--- config.mk ---
export PLATFORM = asap7
export DESIGN_NAME = cache_arbiter
export DESIGN_NICKNAME = d
export VERILOG_FILES = /design/src/rtl/cache_arbiter.sv
export SDC_FILE = /design/constraint.sdc
export NUM_CORES = 1
export LEC_CHECK = 0
export ABC_AREA = 1
export BUFFER_PORTS_ARGS = -buffer_cell BUFx2_ASAP7_75t_R
export CORE_AREA = 1 1 45.8 46
export CORNER = BC
export CTS_CLUSTER_SIZE = 14
export DETAILED_ROUTE_END_ITERATION = 12
export DIE_AREA = 0 0 46.8 47
export HOLD_SLACK_MARGIN = 10.0
export SLEW_MARGIN = 0
export SYNTH_ARGS = -nofsm -noshare
export SYNTH_HDL_FRONTEND = slang
export SYNTH_SLANG_ARGS = --single-unit
--- constraint.sdc ---
# times in ps, capacitances in fF
create_clock -name clk -period 167 [get_ports clk]
set_clock_uncertainty 10 [all_clocks]
set_input_delay 8.35 -clock clk [delete_from_list [all_inputs] [get_ports clk]]
set_output_delay 8.35 -clock clk [all_outputs]
set_load 1 [all_outputs]
--- src/rtl/cache_arbiter.sv ---
// Arbitrates I-cache and D-cache line misses onto one physical-memory port.
// D-side has priority; a starvation counter forces an I grant after STARVE_LIMIT D grants.
module cache_arbiter #(
  parameter int LINE_W       = 256,
  parameter int ADDR_W       = 32,
  parameter int STARVE_LIMIT = 4
) (
  input  logic              clk,
  input  logic              rst,
  input  logic              i_pmem_read,
  input  logic [ADDR_W-1:0] i_pmem_address,
  output logic [LINE_W-1:0] i_pmem_rdata,
  output logic              i_pmem_resp,
  input  logic              d_pmem_read,
  input  logic              d_pmem_write,
  input  logic [ADDR_W-1:0] d_pmem_address,
  input  logic [LINE_W-1:0] d_pmem_wdata,
  output logic [LINE_W-1:0] d_pmem_rdata,
  output logic              d_pmem_resp,
  output logic              pmem_read,
  output logic              pmem_write,
  output logic [ADDR_W-1:0] pmem_address,
  output logic [LINE_W-1:0] pmem_wdata,
  input  logic [LINE_W-1:0] pmem_rdata,
  input  logic              pmem_resp,
  output logic [1:0]        dbg_state
);

  // Handshake: a cache holds its request until its resp pulse and drops it the
  // next cycle; memory holds off until a strobe is seen and answers with a
  // one-cycle pmem_resp, after which the strobe drops on the following cycle.
  typedef enum logic [1:0] {IDLE, SERVE_I, SERVE_D, RECOVER} state_t;

  localparam int CNT_W = $clog2(STARVE_LIMIT + 1);

  state_t           state;
  logic [CNT_W-1:0] starve_cnt;
  logic             d_req;
  logic             d_wins;

  assign d_req  = d_pmem_read | d_pmem_write;
  assign d_wins = d_req && (!i_pmem_read || (starve_cnt < CNT_W'(STARVE_LIMIT)));

  always_ff @(posedge clk) begin
    if (rst) begin
      state        <= IDLE;
      starve_cnt   <= '0;
      pmem_read    <= 1'b0;
      pmem_write   <= 1'b0;
      pmem_address <= '0;
      pmem_wdata   <= '0;
    end else begin
      case (state)
        IDLE: begin
          if (d_wins) begin
            state        <= SERVE_D;
            pmem_read    <= d_pmem_read;
            pmem_write   <= d_pmem_write;
            pmem_address <= d_pmem_address;
            pmem_wdata   <= d_pmem_wdata;
            // D only wins over a waiting I while below the limit, so +1 cannot overshoot.
            starve_cnt   <= i_pmem_read ? starve_cnt + 1'b1 : '0;
          end else if (i_pmem_read) begin
            state        <= SERVE_I;
            pmem_read    <= 1'b1;
            pmem_write   <= 1'b0;
            pmem_address <= i_pmem_address;
            pmem_wdata   <= '0;
            starve_cnt   <= '0;
          end
        end
        SERVE_I, SERVE_D: begin
          if (pmem_resp) begin
            state      <= RECOVER;
            pmem_read  <= 1'b0;
            pmem_write <= 1'b0;
          end
        end
        RECOVER: state <= IDLE;
        default: state <= IDLE;
      endcase
    end
  end

  assign i_pmem_resp  = !rst && (state == SERVE_I) && pmem_resp;
  assign d_pmem_resp  = !rst && (state == SERVE_D) && pmem_resp;
  assign i_pmem_rdata = pmem_rdata;
  assign d_pmem_rdata = pmem_rdata;
  assign dbg_state    = state;

endmodule

==> impl_results.md, run 1 <==
* Commonest cells after routing, fill and taps aside: BUFx2, AOI21x1, NAND2x1
* Number of nets in the synthesized netlist at between 2,000 and 3,000
* Die area at 0.00220 mm^2
* Max Clk Rate at about 4.7 GHz
* Total Nets Final at 4,257
* FP Rows at 166
* Combinational share of power at 0.602
* Cells on worst reg2reg path at 11
* Cell depth of the worst hold path at 2
* Post-route minimum period at about 210 ps
* Unrepaired setup endpoints after global routing: true
* Ports at 1,388
* Y dimension of the die at roughly 47 um
* Hold Crit Start: rst
* Number of design rule violations left after detail routing at 0
* Reg2Reg Setup Slack at -47 ps
* Final Max Tran Viols at 0
* Die outline width at around 47 um
* Wire length of the first global-routing pass at 16.6 mm
* Seq/Total Area, Yosys at 0.360
* Starting density of the core at 0.119
* Net switching power at 7100 uW
* Vias at approximately 24,000
* Post-route M2 wirelength at 4.36 mm
* Kind of end point of the critical path: flop
* Total of flip-flops plus latches after synthesis at 295
* Violated checks: negative hold slack, negative setup slack
* Mapped Area at roughly 240 um^2
* CP Data Required Time at 212 ps
* Estimated wirelength of the detail-placed design at 10.8 mm
* Number of max-capacitance violations reported at 0
* Hold path endpoint: pmem_wdata[8]
* Clock latency reported for the late side of the worst-skew pair at approximately 73 ps
* Area post-placement at ~260 um^2
* Pin count of the biggest net entering global routing at 31
* Via count of the first global-routing pass at 19,963
* Overflow left after global routing at 0
* Warnings, synthesis at 1
* Antenna-violating nets left at 0
* Switching part of the total at 0.382
* Post-Synthesis Mean Instance Area at 0.111 um^2
* Number of setup violations in the final report at between 200 and 300
* M3 layer wire length in the routed design at 5.22 mm
* Drt wl/cell at between 3 and 4 um
* Power density over the cells at 45,200 mW/mm^2
* Type of the worst min-delay path: primary input to flop
* Leakage at between 0.2 and 0.3 uW
* Sequential share of power at 0.220
* Critical path launch point type: flop
* Antenna Cells at 0
* Placeable core region at around 0.002 mm^2
* CP Data Arrival Time at 259 ps
* Largest driver fanout on the critical path at 7
* Final RePlAce weighted congestion at ~0.57
* Starting DRT DRC Count at 265
* Startpoint-to-endpoint class of the critical path: flop to flop
* Synthesis-to-finish area growth at 72.0%
* Final Worst Setup Slack at -47.1 ps
* Clock H-tree levels at 1
* Number of unique standard cell types used by synthesis at 17
* Fraction of the cycle the final worst path needs at 1.28
* Proportion of layout cells with a drive suffix above 1 at 0.660
* Number of buffers created by CTS at 26
* Reg2reg start: dbg_state[1]
* Final std cell area, no fill at between 400 and 500 um^2
* Minimum hold slack at -46.9 ps
* Most common cell after layout, fill and taps aside: BUFx2
* Clock-pin slew of the registers on the worst-case setup and hold paths at 12 ps
* Total detailed-routing wirelength at 14.1 mm
* Count of mapped cells out of synthesis at approximately 2,200
* Total number of clock tree sinks at 295
* Critical R2R Capture: pmem_wdata[182]
* Worst ir drop on vdd at 13.3 mV
* Worst stage delay on the critical path at ~42 ps
* Status: complete, but fails checks
* Vias/cell at 5.86
* TritonCTS clock tree: done
* Max-slew headroom at the worst pin at 0.734
* Total routing usage reported by global routing at 0.0679
* Final hold viol count at 206
* Internal power contribution at 11,500 uW
* Count of buffers inserted at the top-level ports at 619
* Clk pwr share at 0.179
* CP Cell Sequence: BUFx3 > NAND2x2 > INVx2 > OAI21x1 > BUFx6f > BUFx12f > BUFx6f > BUFx12f > BUFx12f > NAND2x2 > AOI21x1
* First-pass detailed-route iteration total at 4
* Most prevalent standard cell on the critical path: BUFx12f
* Slowest cell on the critical path: DFFHQNx2
* Clock Root Buffer: BUFx16f
* Buffer depth of the longest clock path at 3
* M4 wire length at 2.62 mm
* Measured slew at the worst slew-check pin at 85.1 ps
power by group through the flow:
stage,Sequential (uW),Combinational [uW],Clock [uW]
2_1_floorplan,4140,4980,0
3_3_place_gp,4150,6640,0
3_5_place_dp,4150,6650,0
4_1_cts,4060,9930,3400
5_1_grt,4100,11700,3490
6_report,4080,11200,3320
cell usage after synthesis (all sizes together):
| cell | instances | area, um^2 |
|---|---|---|
| AND2 | 1 | 0.0875 |
| AND3 | 2 | 0.175 |
| AOI21 | 327 | 38.1 |
| BUF | 614 | 45.8 |
| DFFHQN | 295 | 86.0 |
| INV | 299 | 13.1 |
| NAND2 | 555 | 48.8 |
| NAND3 | 4 | 0.642 |
| NOR2 | 13 | 1.20 |
| OA21 | 2 | 0.204 |
| OAI21 | 39 | 4.55 |
how the worst max path moves through the flow:
stage / from / endpoint / slack, ps / depth (start not counted)
3_3_place_gp: dbg_state[0] / pmem_wdata[217] / -35 / 8
6_report: dbg_state[1] / pmem_wdata[182] / -47 / 11
5_1_grt: dbg_state[1] / pmem_wdata[182] / -56 / 11
2_1_floorplan: dbg_state[0] / pmem_wdata[212] / -17 / 8
4_1_cts: dbg_state[1] / i_pmem_resp / -39 / 5
3_5_place_dp: starve_cnt[2] / pmem_wdata[64] / -34 / 8
final cells by class:
cell class / count / area, um^2
Inverter: 299 / 13.4
Clock inverter: 3 / 0.831
Timing Repair Buffer: 2110 / 178
Multi-Input combinational cell: 943 / 109
Sequential cell: 295 / 86.1
Clock buffer: 35 / 11.8
Tap cell: 416 / 12.1
Fill cell: 7846 / 1600
per-stage QoR:
stage | setup TNS (ps) | util | total power (uW) | setup slack, ps | cells
after CTS | -9639 | 0.174 | 17400 | -38.6 | 3399
after global routing | -13803 | 0.205 | 19300 | -56.4 | 4101
final | -10366 | 0.205 | 18600 | -47.1 | 4101
after detailed placement | -7053 | 0.132 | 10800 | -34.2 | 2690
after floorplan | -4742 | - | 9120 | -17.1 | 2151
after global placement | -7132 | 0.132 | 10800 | -35.0 | 2690
logic make-up after synthesis:
| group | count (synthesis) | share of synthesized area |
|---|---|---|
| buffers and inverters | 913 | 0.247 |
| AO/OA/AOI/OAI | 368 | 0.180 |
| flip-flops | 295 | 0.360 |
| AND/OR/NAND/NOR | 575 | 0.213 |
routing by layer:
metal,vias up,global-route usage,share of wire
M6,56,0.0217,0.029
M1,8967,-,-
M3,1698,0.101,0.37
M7,-,0.00125,0.0024
M2,11878,0.121,0.31
M5,387,0.0402,0.10
M4,1027,0.0680,0.19
sequential cells by signal, summed over array words and instances (netlist names):
name and flops:
starve_cnt 3, pmem_wdata 256, pmem_read 1, dbg_state 2, pmem_address 32, pmem_write 1
what timing repair did:
action / CTS / global route
resized for setup: 405 / 175
endpoints found under the setup margin: 465 / 379
hold buffers: 568 / 687
setup buffers: 78 / 27
pin swaps: 69 / 100
gates cloned: 28 / 4
endpoints found under the hold margin: 804 / 795
worst max-delay path, delay by kind of cell (launching register included):
| family | cells | cell delay [ps] |
|---|---|---|
| AOI/OAI and AO/OA | 2 | 20 |
| DFF | 1 | 42 |
| and+or+nand+nor | 2 | 16 |
| buffers and inverters | 7 | 98 |
No activity file was read; power rests on OpenSTA's default activity.
==> run 2: changes to the inputs <==
Settings changed: CELL_PAD_IN_SITES_DETAIL_PLACEMENT set to 0, CELL_PAD_IN_SITES_GLOBAL_PLACEMENT set to 1, CORE_AREA 1 1 45.8 46 to 2 2 45.8 46, DIE_AREA 0 0 46.8 47 to 0 0 47.8 48, PLACE_DENSITY_LB_ADDON set to 0.1, SKIP_CTS_REPAIR_TIMING set to 1.
==> impl_results.md, run 2 (same netlist as run 1, synthesis figures left out) <==
* M4 wire length at 1.31 mm
* Post-route minimum period at roughly 200 ps
* Unrepaired setup endpoints after global routing: true
* Die outline width at between 40 and 50 um
* Reg2reg start: starve_cnt[2]
* Synthesis-to-finish area growth at 47.2%
* Total power draw at ~17,000 uW
* Fraction of the cycle the final worst path needs at 1.19
* Final Max Tran Viols at 0
* Drt wl/cell at 3.01 um
* Post-route M2 wirelength at 3.79 mm
* Post-placement cell count at between 2,000 and 3,000
* Y dimension of the die at 48 um
* Clock Root Buffer: BUFx16f
* Proportion of layout cells with a drive suffix above 1 at 0.558
* Final hold viol count at between 200 and 300
* Worst ir drop on vdd at around 12 mV
* Minimum setup slack after placement at -39.1 ps
* Vias/cell at 5.73
* Minimum hold slack at -59.1 ps
* Max Clk Rate at 5.03 GHz
* Type of the worst min-delay path: primary input to flop
* Number of setup violations in the final report at 303
* Total detailed-routing wirelength at around 10 mm
* Power density over the cells at around 49,000 mW/mm^2
* Top flop regs: pmem_wdata: 256 flops, pmem_address: 32 flops, starve_cnt: 3 flops
* Estimated wirelength of the detail-placed design at approximately 8.2 mm
* Number of filler instances in the final layout at 8,296
* Final Worst Setup Slack at -31.8 ps
* Measured slew at the worst slew-check pin at 89.1 ps
* Overflow left after global routing at 0
* Wire length of the first global-routing pass at between 10 and 15 mm
* Number of design rule violations left after detail routing at 0
* Total Nets Final at 3,539
* CP Data Arrival Time at 180 ps
* Clock-pin slew of the registers on the worst-case setup and hold paths at 13 ps
* Number of max-capacitance violations reported at 0
* TritonCTS clock tree: done
* Status: complete, but fails checks
* Clock latency reported for the late side of the worst-skew pair at roughly 65 ps
* Pin count of the biggest net entering global routing at 31
* Largest driver fanout on the critical path at 3
* Footprint of the multi-input gates at between 100 and 150 um^2
* Critical Path Start: dbg_state[1]
* Most common cell after layout, fill and taps aside: BUFx2
* Max-slew headroom at the worst pin at 0.722
* Vias at 19,283
* Commonest cells after routing, fill and taps aside: BUFx2, NAND2x1, AOI21x1
* CP Data Required Time at 149 ps
* Antenna-violating nets left at 0
* Max reg flops at 256
* Number of buffers created by CTS at 25
* Starting DRT DRC Count at 155
* Ports at 1,388
* Buffer depth of the longest clock path at 3
* Total routing usage reported by global routing at 0.0494
* Die area at 0.00229 mm^2
* FP Rows at approximately 160
* Number of standard cells in the layout, taps in and fillers out at between 3,000 and 4,000
* M3 layer wire length in the routed design at 3.89 mm
* Total number of clock tree sinks at 295
* FF+latch area at 86.1 um^2
* Startpoint-to-endpoint class of the critical path: flop to output pin
* Final RePlAce weighted congestion at 0.535
* First-pass detailed-route iteration total at 4
* Biggest register: pmem_wdata
* Antenna Cells at 0
* Kind of end point of the critical path: output pin
* Starting density of the core at 0.125
* Leakage at 0.226 uW
* Aggregate negative setup slack at -5905 ps
* Violated checks: negative hold slack, negative setup slack
* Placeable core region at 0.00191 mm^2
* Count of buffers inserted at the top-level ports at just over 600
* Hold Crit Start: i_pmem_address[8]
* Via count of the first global-routing pass at 16,245
* Clock H-tree levels at 1
* Critical path launch point type: flop
## run 2: metal layers
metal  GRT usage  share of wire  vias to the layer above
M1             -              -                     7525
M2        0.0957           0.37                     9544
M3        0.0764           0.38                     1003
M4        0.0395           0.13                      838
M5        0.0312          0.092                      355
M6        0.0104          0.020                       18
M7             0        0.00020                        -
## run 2: worst paths after layout
check                     endpoint  slack (ps)  cells after the start
hold / removal     pmem_address[8]         -59                      3
hold reg to reg   pmem_address[29]          36                      3
setup / recovery       i_pmem_resp         -32                      5
setup reg to reg    pmem_wdata[24]         -32                     10
## run 2: report_power, final
| group | leakage (uW) | internal (uW) | total (uW) | switching [uW] |
|---|---|---|---|---|
| clock | 0.0113 | 1970 | 3080 | 1110 |
| sequential | 0.0479 | 3870 | 4060 | 189 |
| combinational | 0.166 | 4980 | 10200 | 5260 |
| total | 0.226 | 10800 | 17400 | 6560 |
## run 2: final cells by class
| cell class | count | area share |
|---|---|---|
| inverters | 299 | 0.0377 |
| clock inverters | 1 | 0.000415 |
| well taps | 406 | 0.0337 |
| flip-flops and latches | 295 | 0.245 |
| repair buffers | 1393 | 0.351 |
| multi-input cells | 943 | 0.302 |
| clock buffers | 27 | 0.0307 |
## run 2: metrics by stage
stage               utilization  cell area [um^2]
floorplan                     -               242
global placement          0.139               266
detailed placement        0.139               266
CTS                       0.144               276
global route              0.184               351
finish                    0.184               351
## run 2: critical path, stage by stage, from the launching register on
cell,delay (ps)
DFFHQNx2,47
BUFx6f,17
INVx4,6
NOR2x2,9
AND3x1,19
BUFx3,15
==> run 3: changes to the inputs <==
Settings changed: BUFFER_PORTS_ARGS -buffer_cell BUFx2_ASAP7_75t_R to -buffer_cell BUFx4_ASAP7_75t_R.
==> impl_results.md, run 3 (same netlist as run 1, synthesis figures left out) <==
* Buffer depth of the longest clock path at 3
* Most common cell after layout, fill and taps aside: BUFx4
* CP Cell Sequence: NAND2x2 > INVx2 > OAI21x1 > BUFx3 > BUFx6f > BUFx6f > BUFx12f > BUFx12f > NAND2x2 > AOI21x1
* Number of filler instances in the final layout at roughly 8,200
* Number of design rule violations left after detail routing at 0
* Final std cell area, no fill at 355 um^2
* Max reg flops at 256
* First-pass detailed-route iteration total at 4
* Reg2reg start: dbg_state[1]
* Startpoint-to-endpoint class of the critical path: flop to flop
* Estimated wirelength of the detail-placed design at approximately 8.3 mm
* Violated checks: negative hold slack, negative setup slack
* Total routing usage reported by global routing at 0.0503
* Biggest register: pmem_wdata
* Critical path launch point type: flop
* Total Nets Final at 3,495
* Pin count of the biggest net entering global routing at 43
* Vias/cell at just under 6
* Unrepaired setup endpoints after global routing: true
* Placeable core region at about 0.0019 mm^2
* Footprint of the multi-input gates at about 100 um^2
* Power density over the cells at 46,600 mW/mm^2
* Total number of clock tree sinks at 295
* Worst stage delay on the critical path at 47 ps
* Slowest cell on the critical path: DFFHQNx2
* CP Data Required Time at 214 ps
* Final RePlAce weighted congestion at about 0.53
* Final Max Tran Viols at 0
* Clock H-tree levels at 1
* Die outline width at 47.8 um
* Kind of end point of the critical path: flop
* TritonCTS clock tree: done
* Number of buffers created by CTS at 25
* Worst ir drop on vdd at just under 9 mV
* Status: complete, but fails checks
* Hold Crit Start: i_pmem_address[8]
* Critical Path Start: dbg_state[1]
* Die area at 0.00229 mm^2
* Antenna-violating nets left at 0
* Overflow left after global routing at 0
* Top flop regs: pmem_wdata: 256 flops, pmem_address: 32 flops, starve_cnt: 3 flops
* Max Clk Rate at 4.70 GHz
* Type of the worst min-delay path: primary input to flop
* Synthesis-to-finish area growth at 48.5%
* CP Data Arrival Time at 260 ps
* Via count of the first global-routing pass at 16,177
* Clock latency reported for the late side of the worst-skew pair at 68 ps
* Vias at 19,246
* Final hold viol count at 295
* Total power draw at 16,500 uW
* Minimum hold slack at -53.0 ps
* Number of setup violations in the final report at 299
* Clock Root Buffer: BUFx16f
* Final Worst Setup Slack at -45.6 ps
* Clock-pin slew of the registers on the worst-case setup and hold paths at 11 ps
* Leakage at between 0.2 and 0.25 uW
* Antenna Cells at 0
* Y dimension of the die at 48 um
* Starting density of the core at 0.125
* Wire length of the first global-routing pass at 13.2 mm
* Commonest cells after routing, fill and taps aside: BUFx4, BUFx2, NAND2x1
* Largest driver fanout on the critical path at 8
* Starting DRT DRC Count at 141
* Measured slew at the worst slew-check pin at 132 ps
* Number of max-capacitance violations reported at 0
* FF+latch area at between 80 and 90 um^2
* Total detailed-routing wirelength at about 10 mm
* Post-route minimum period at between 200 and 250 ps
* Proportion of layout cells with a drive suffix above 1 at 0.523
* Area post-placement at about 280 um^2
* Drt wl/cell at 3.08 um
* Count of buffers inserted at the top-level ports at 619
* Fraction of the cycle the final worst path needs at 1.27
* Ports at 1,388
* Max-slew headroom at the worst pin at 0.587
* FP Rows at 162
==> run 3: cell type report <==
class                           instances  area share
Sequential cell                       295       0.243
Timing Repair Buffer                 1349       0.369
Clock inverter                          1    0.000411
Multi-Input combinational cell        943       0.286
Inverter                              299      0.0373
Tap cell                              406      0.0334
Clock buffer                           28      0.0305
==> run 3: worst max-delay path: cells and delay by family (launching register included) <==
family                 cells  cell delay (ps)
buffers and inverters      6               88
DFF                        1               47
and+or+nand+nor            2               23
AOI/OAI and AO/OA          2               18
==> run 3: per-layer routing <==
layer / wire length, um / vias to the layer above / track usage
M1: - / 7437 / -
M7: 2 / - / 0
M2: 3860 / 9620 / 0.0969
M4: 1360 / 848 / 0.0410
M3: 3860 / 987 / 0.0758
M6: 190 / 18 / 0.00977
M5: 958 / 336 / 0.0348
==> run 3: worst paths after layout <==
check | slack [ps] | depth (start not counted) | endpoint
setup / recovery | -46 | 10 | pmem_wdata[15]
hold / removal | -53 | 3 | pmem_address[8]
setup reg to reg | -46 | 10 | pmem_wdata[15]
hold reg to reg | 36 | 3 | pmem_wdata[119]
==> run 3: metrics by stage <==
step	util	TNS, ps	hold slack (ps)	instances	setup WS [ps]
2_1_floorplan	-	-4742	2.46	2151	-17.1
3_3_place_gp	0.148	-7971	6.73	2679	-38.5
3_5_place_dp	0.148	-8421	6.73	2679	-39.5
4_1_cts	0.153	-8235	-76.7	2708	-65.5
5_1_grt	0.185	-13492	-59.6	3321	-57.0
6_report	0.185	-9254	-53.0	3321	-45.6
==> run 3: power by group <==
part / switching [uW] / internal [uW] / leakage, uW
clock network: 1130 / 1960 / 0.0113
registers: 190 / 3870 / 0.0479
logic: 4830 / 4540 / 0.170
total: 6150 / 10400 / 0.229
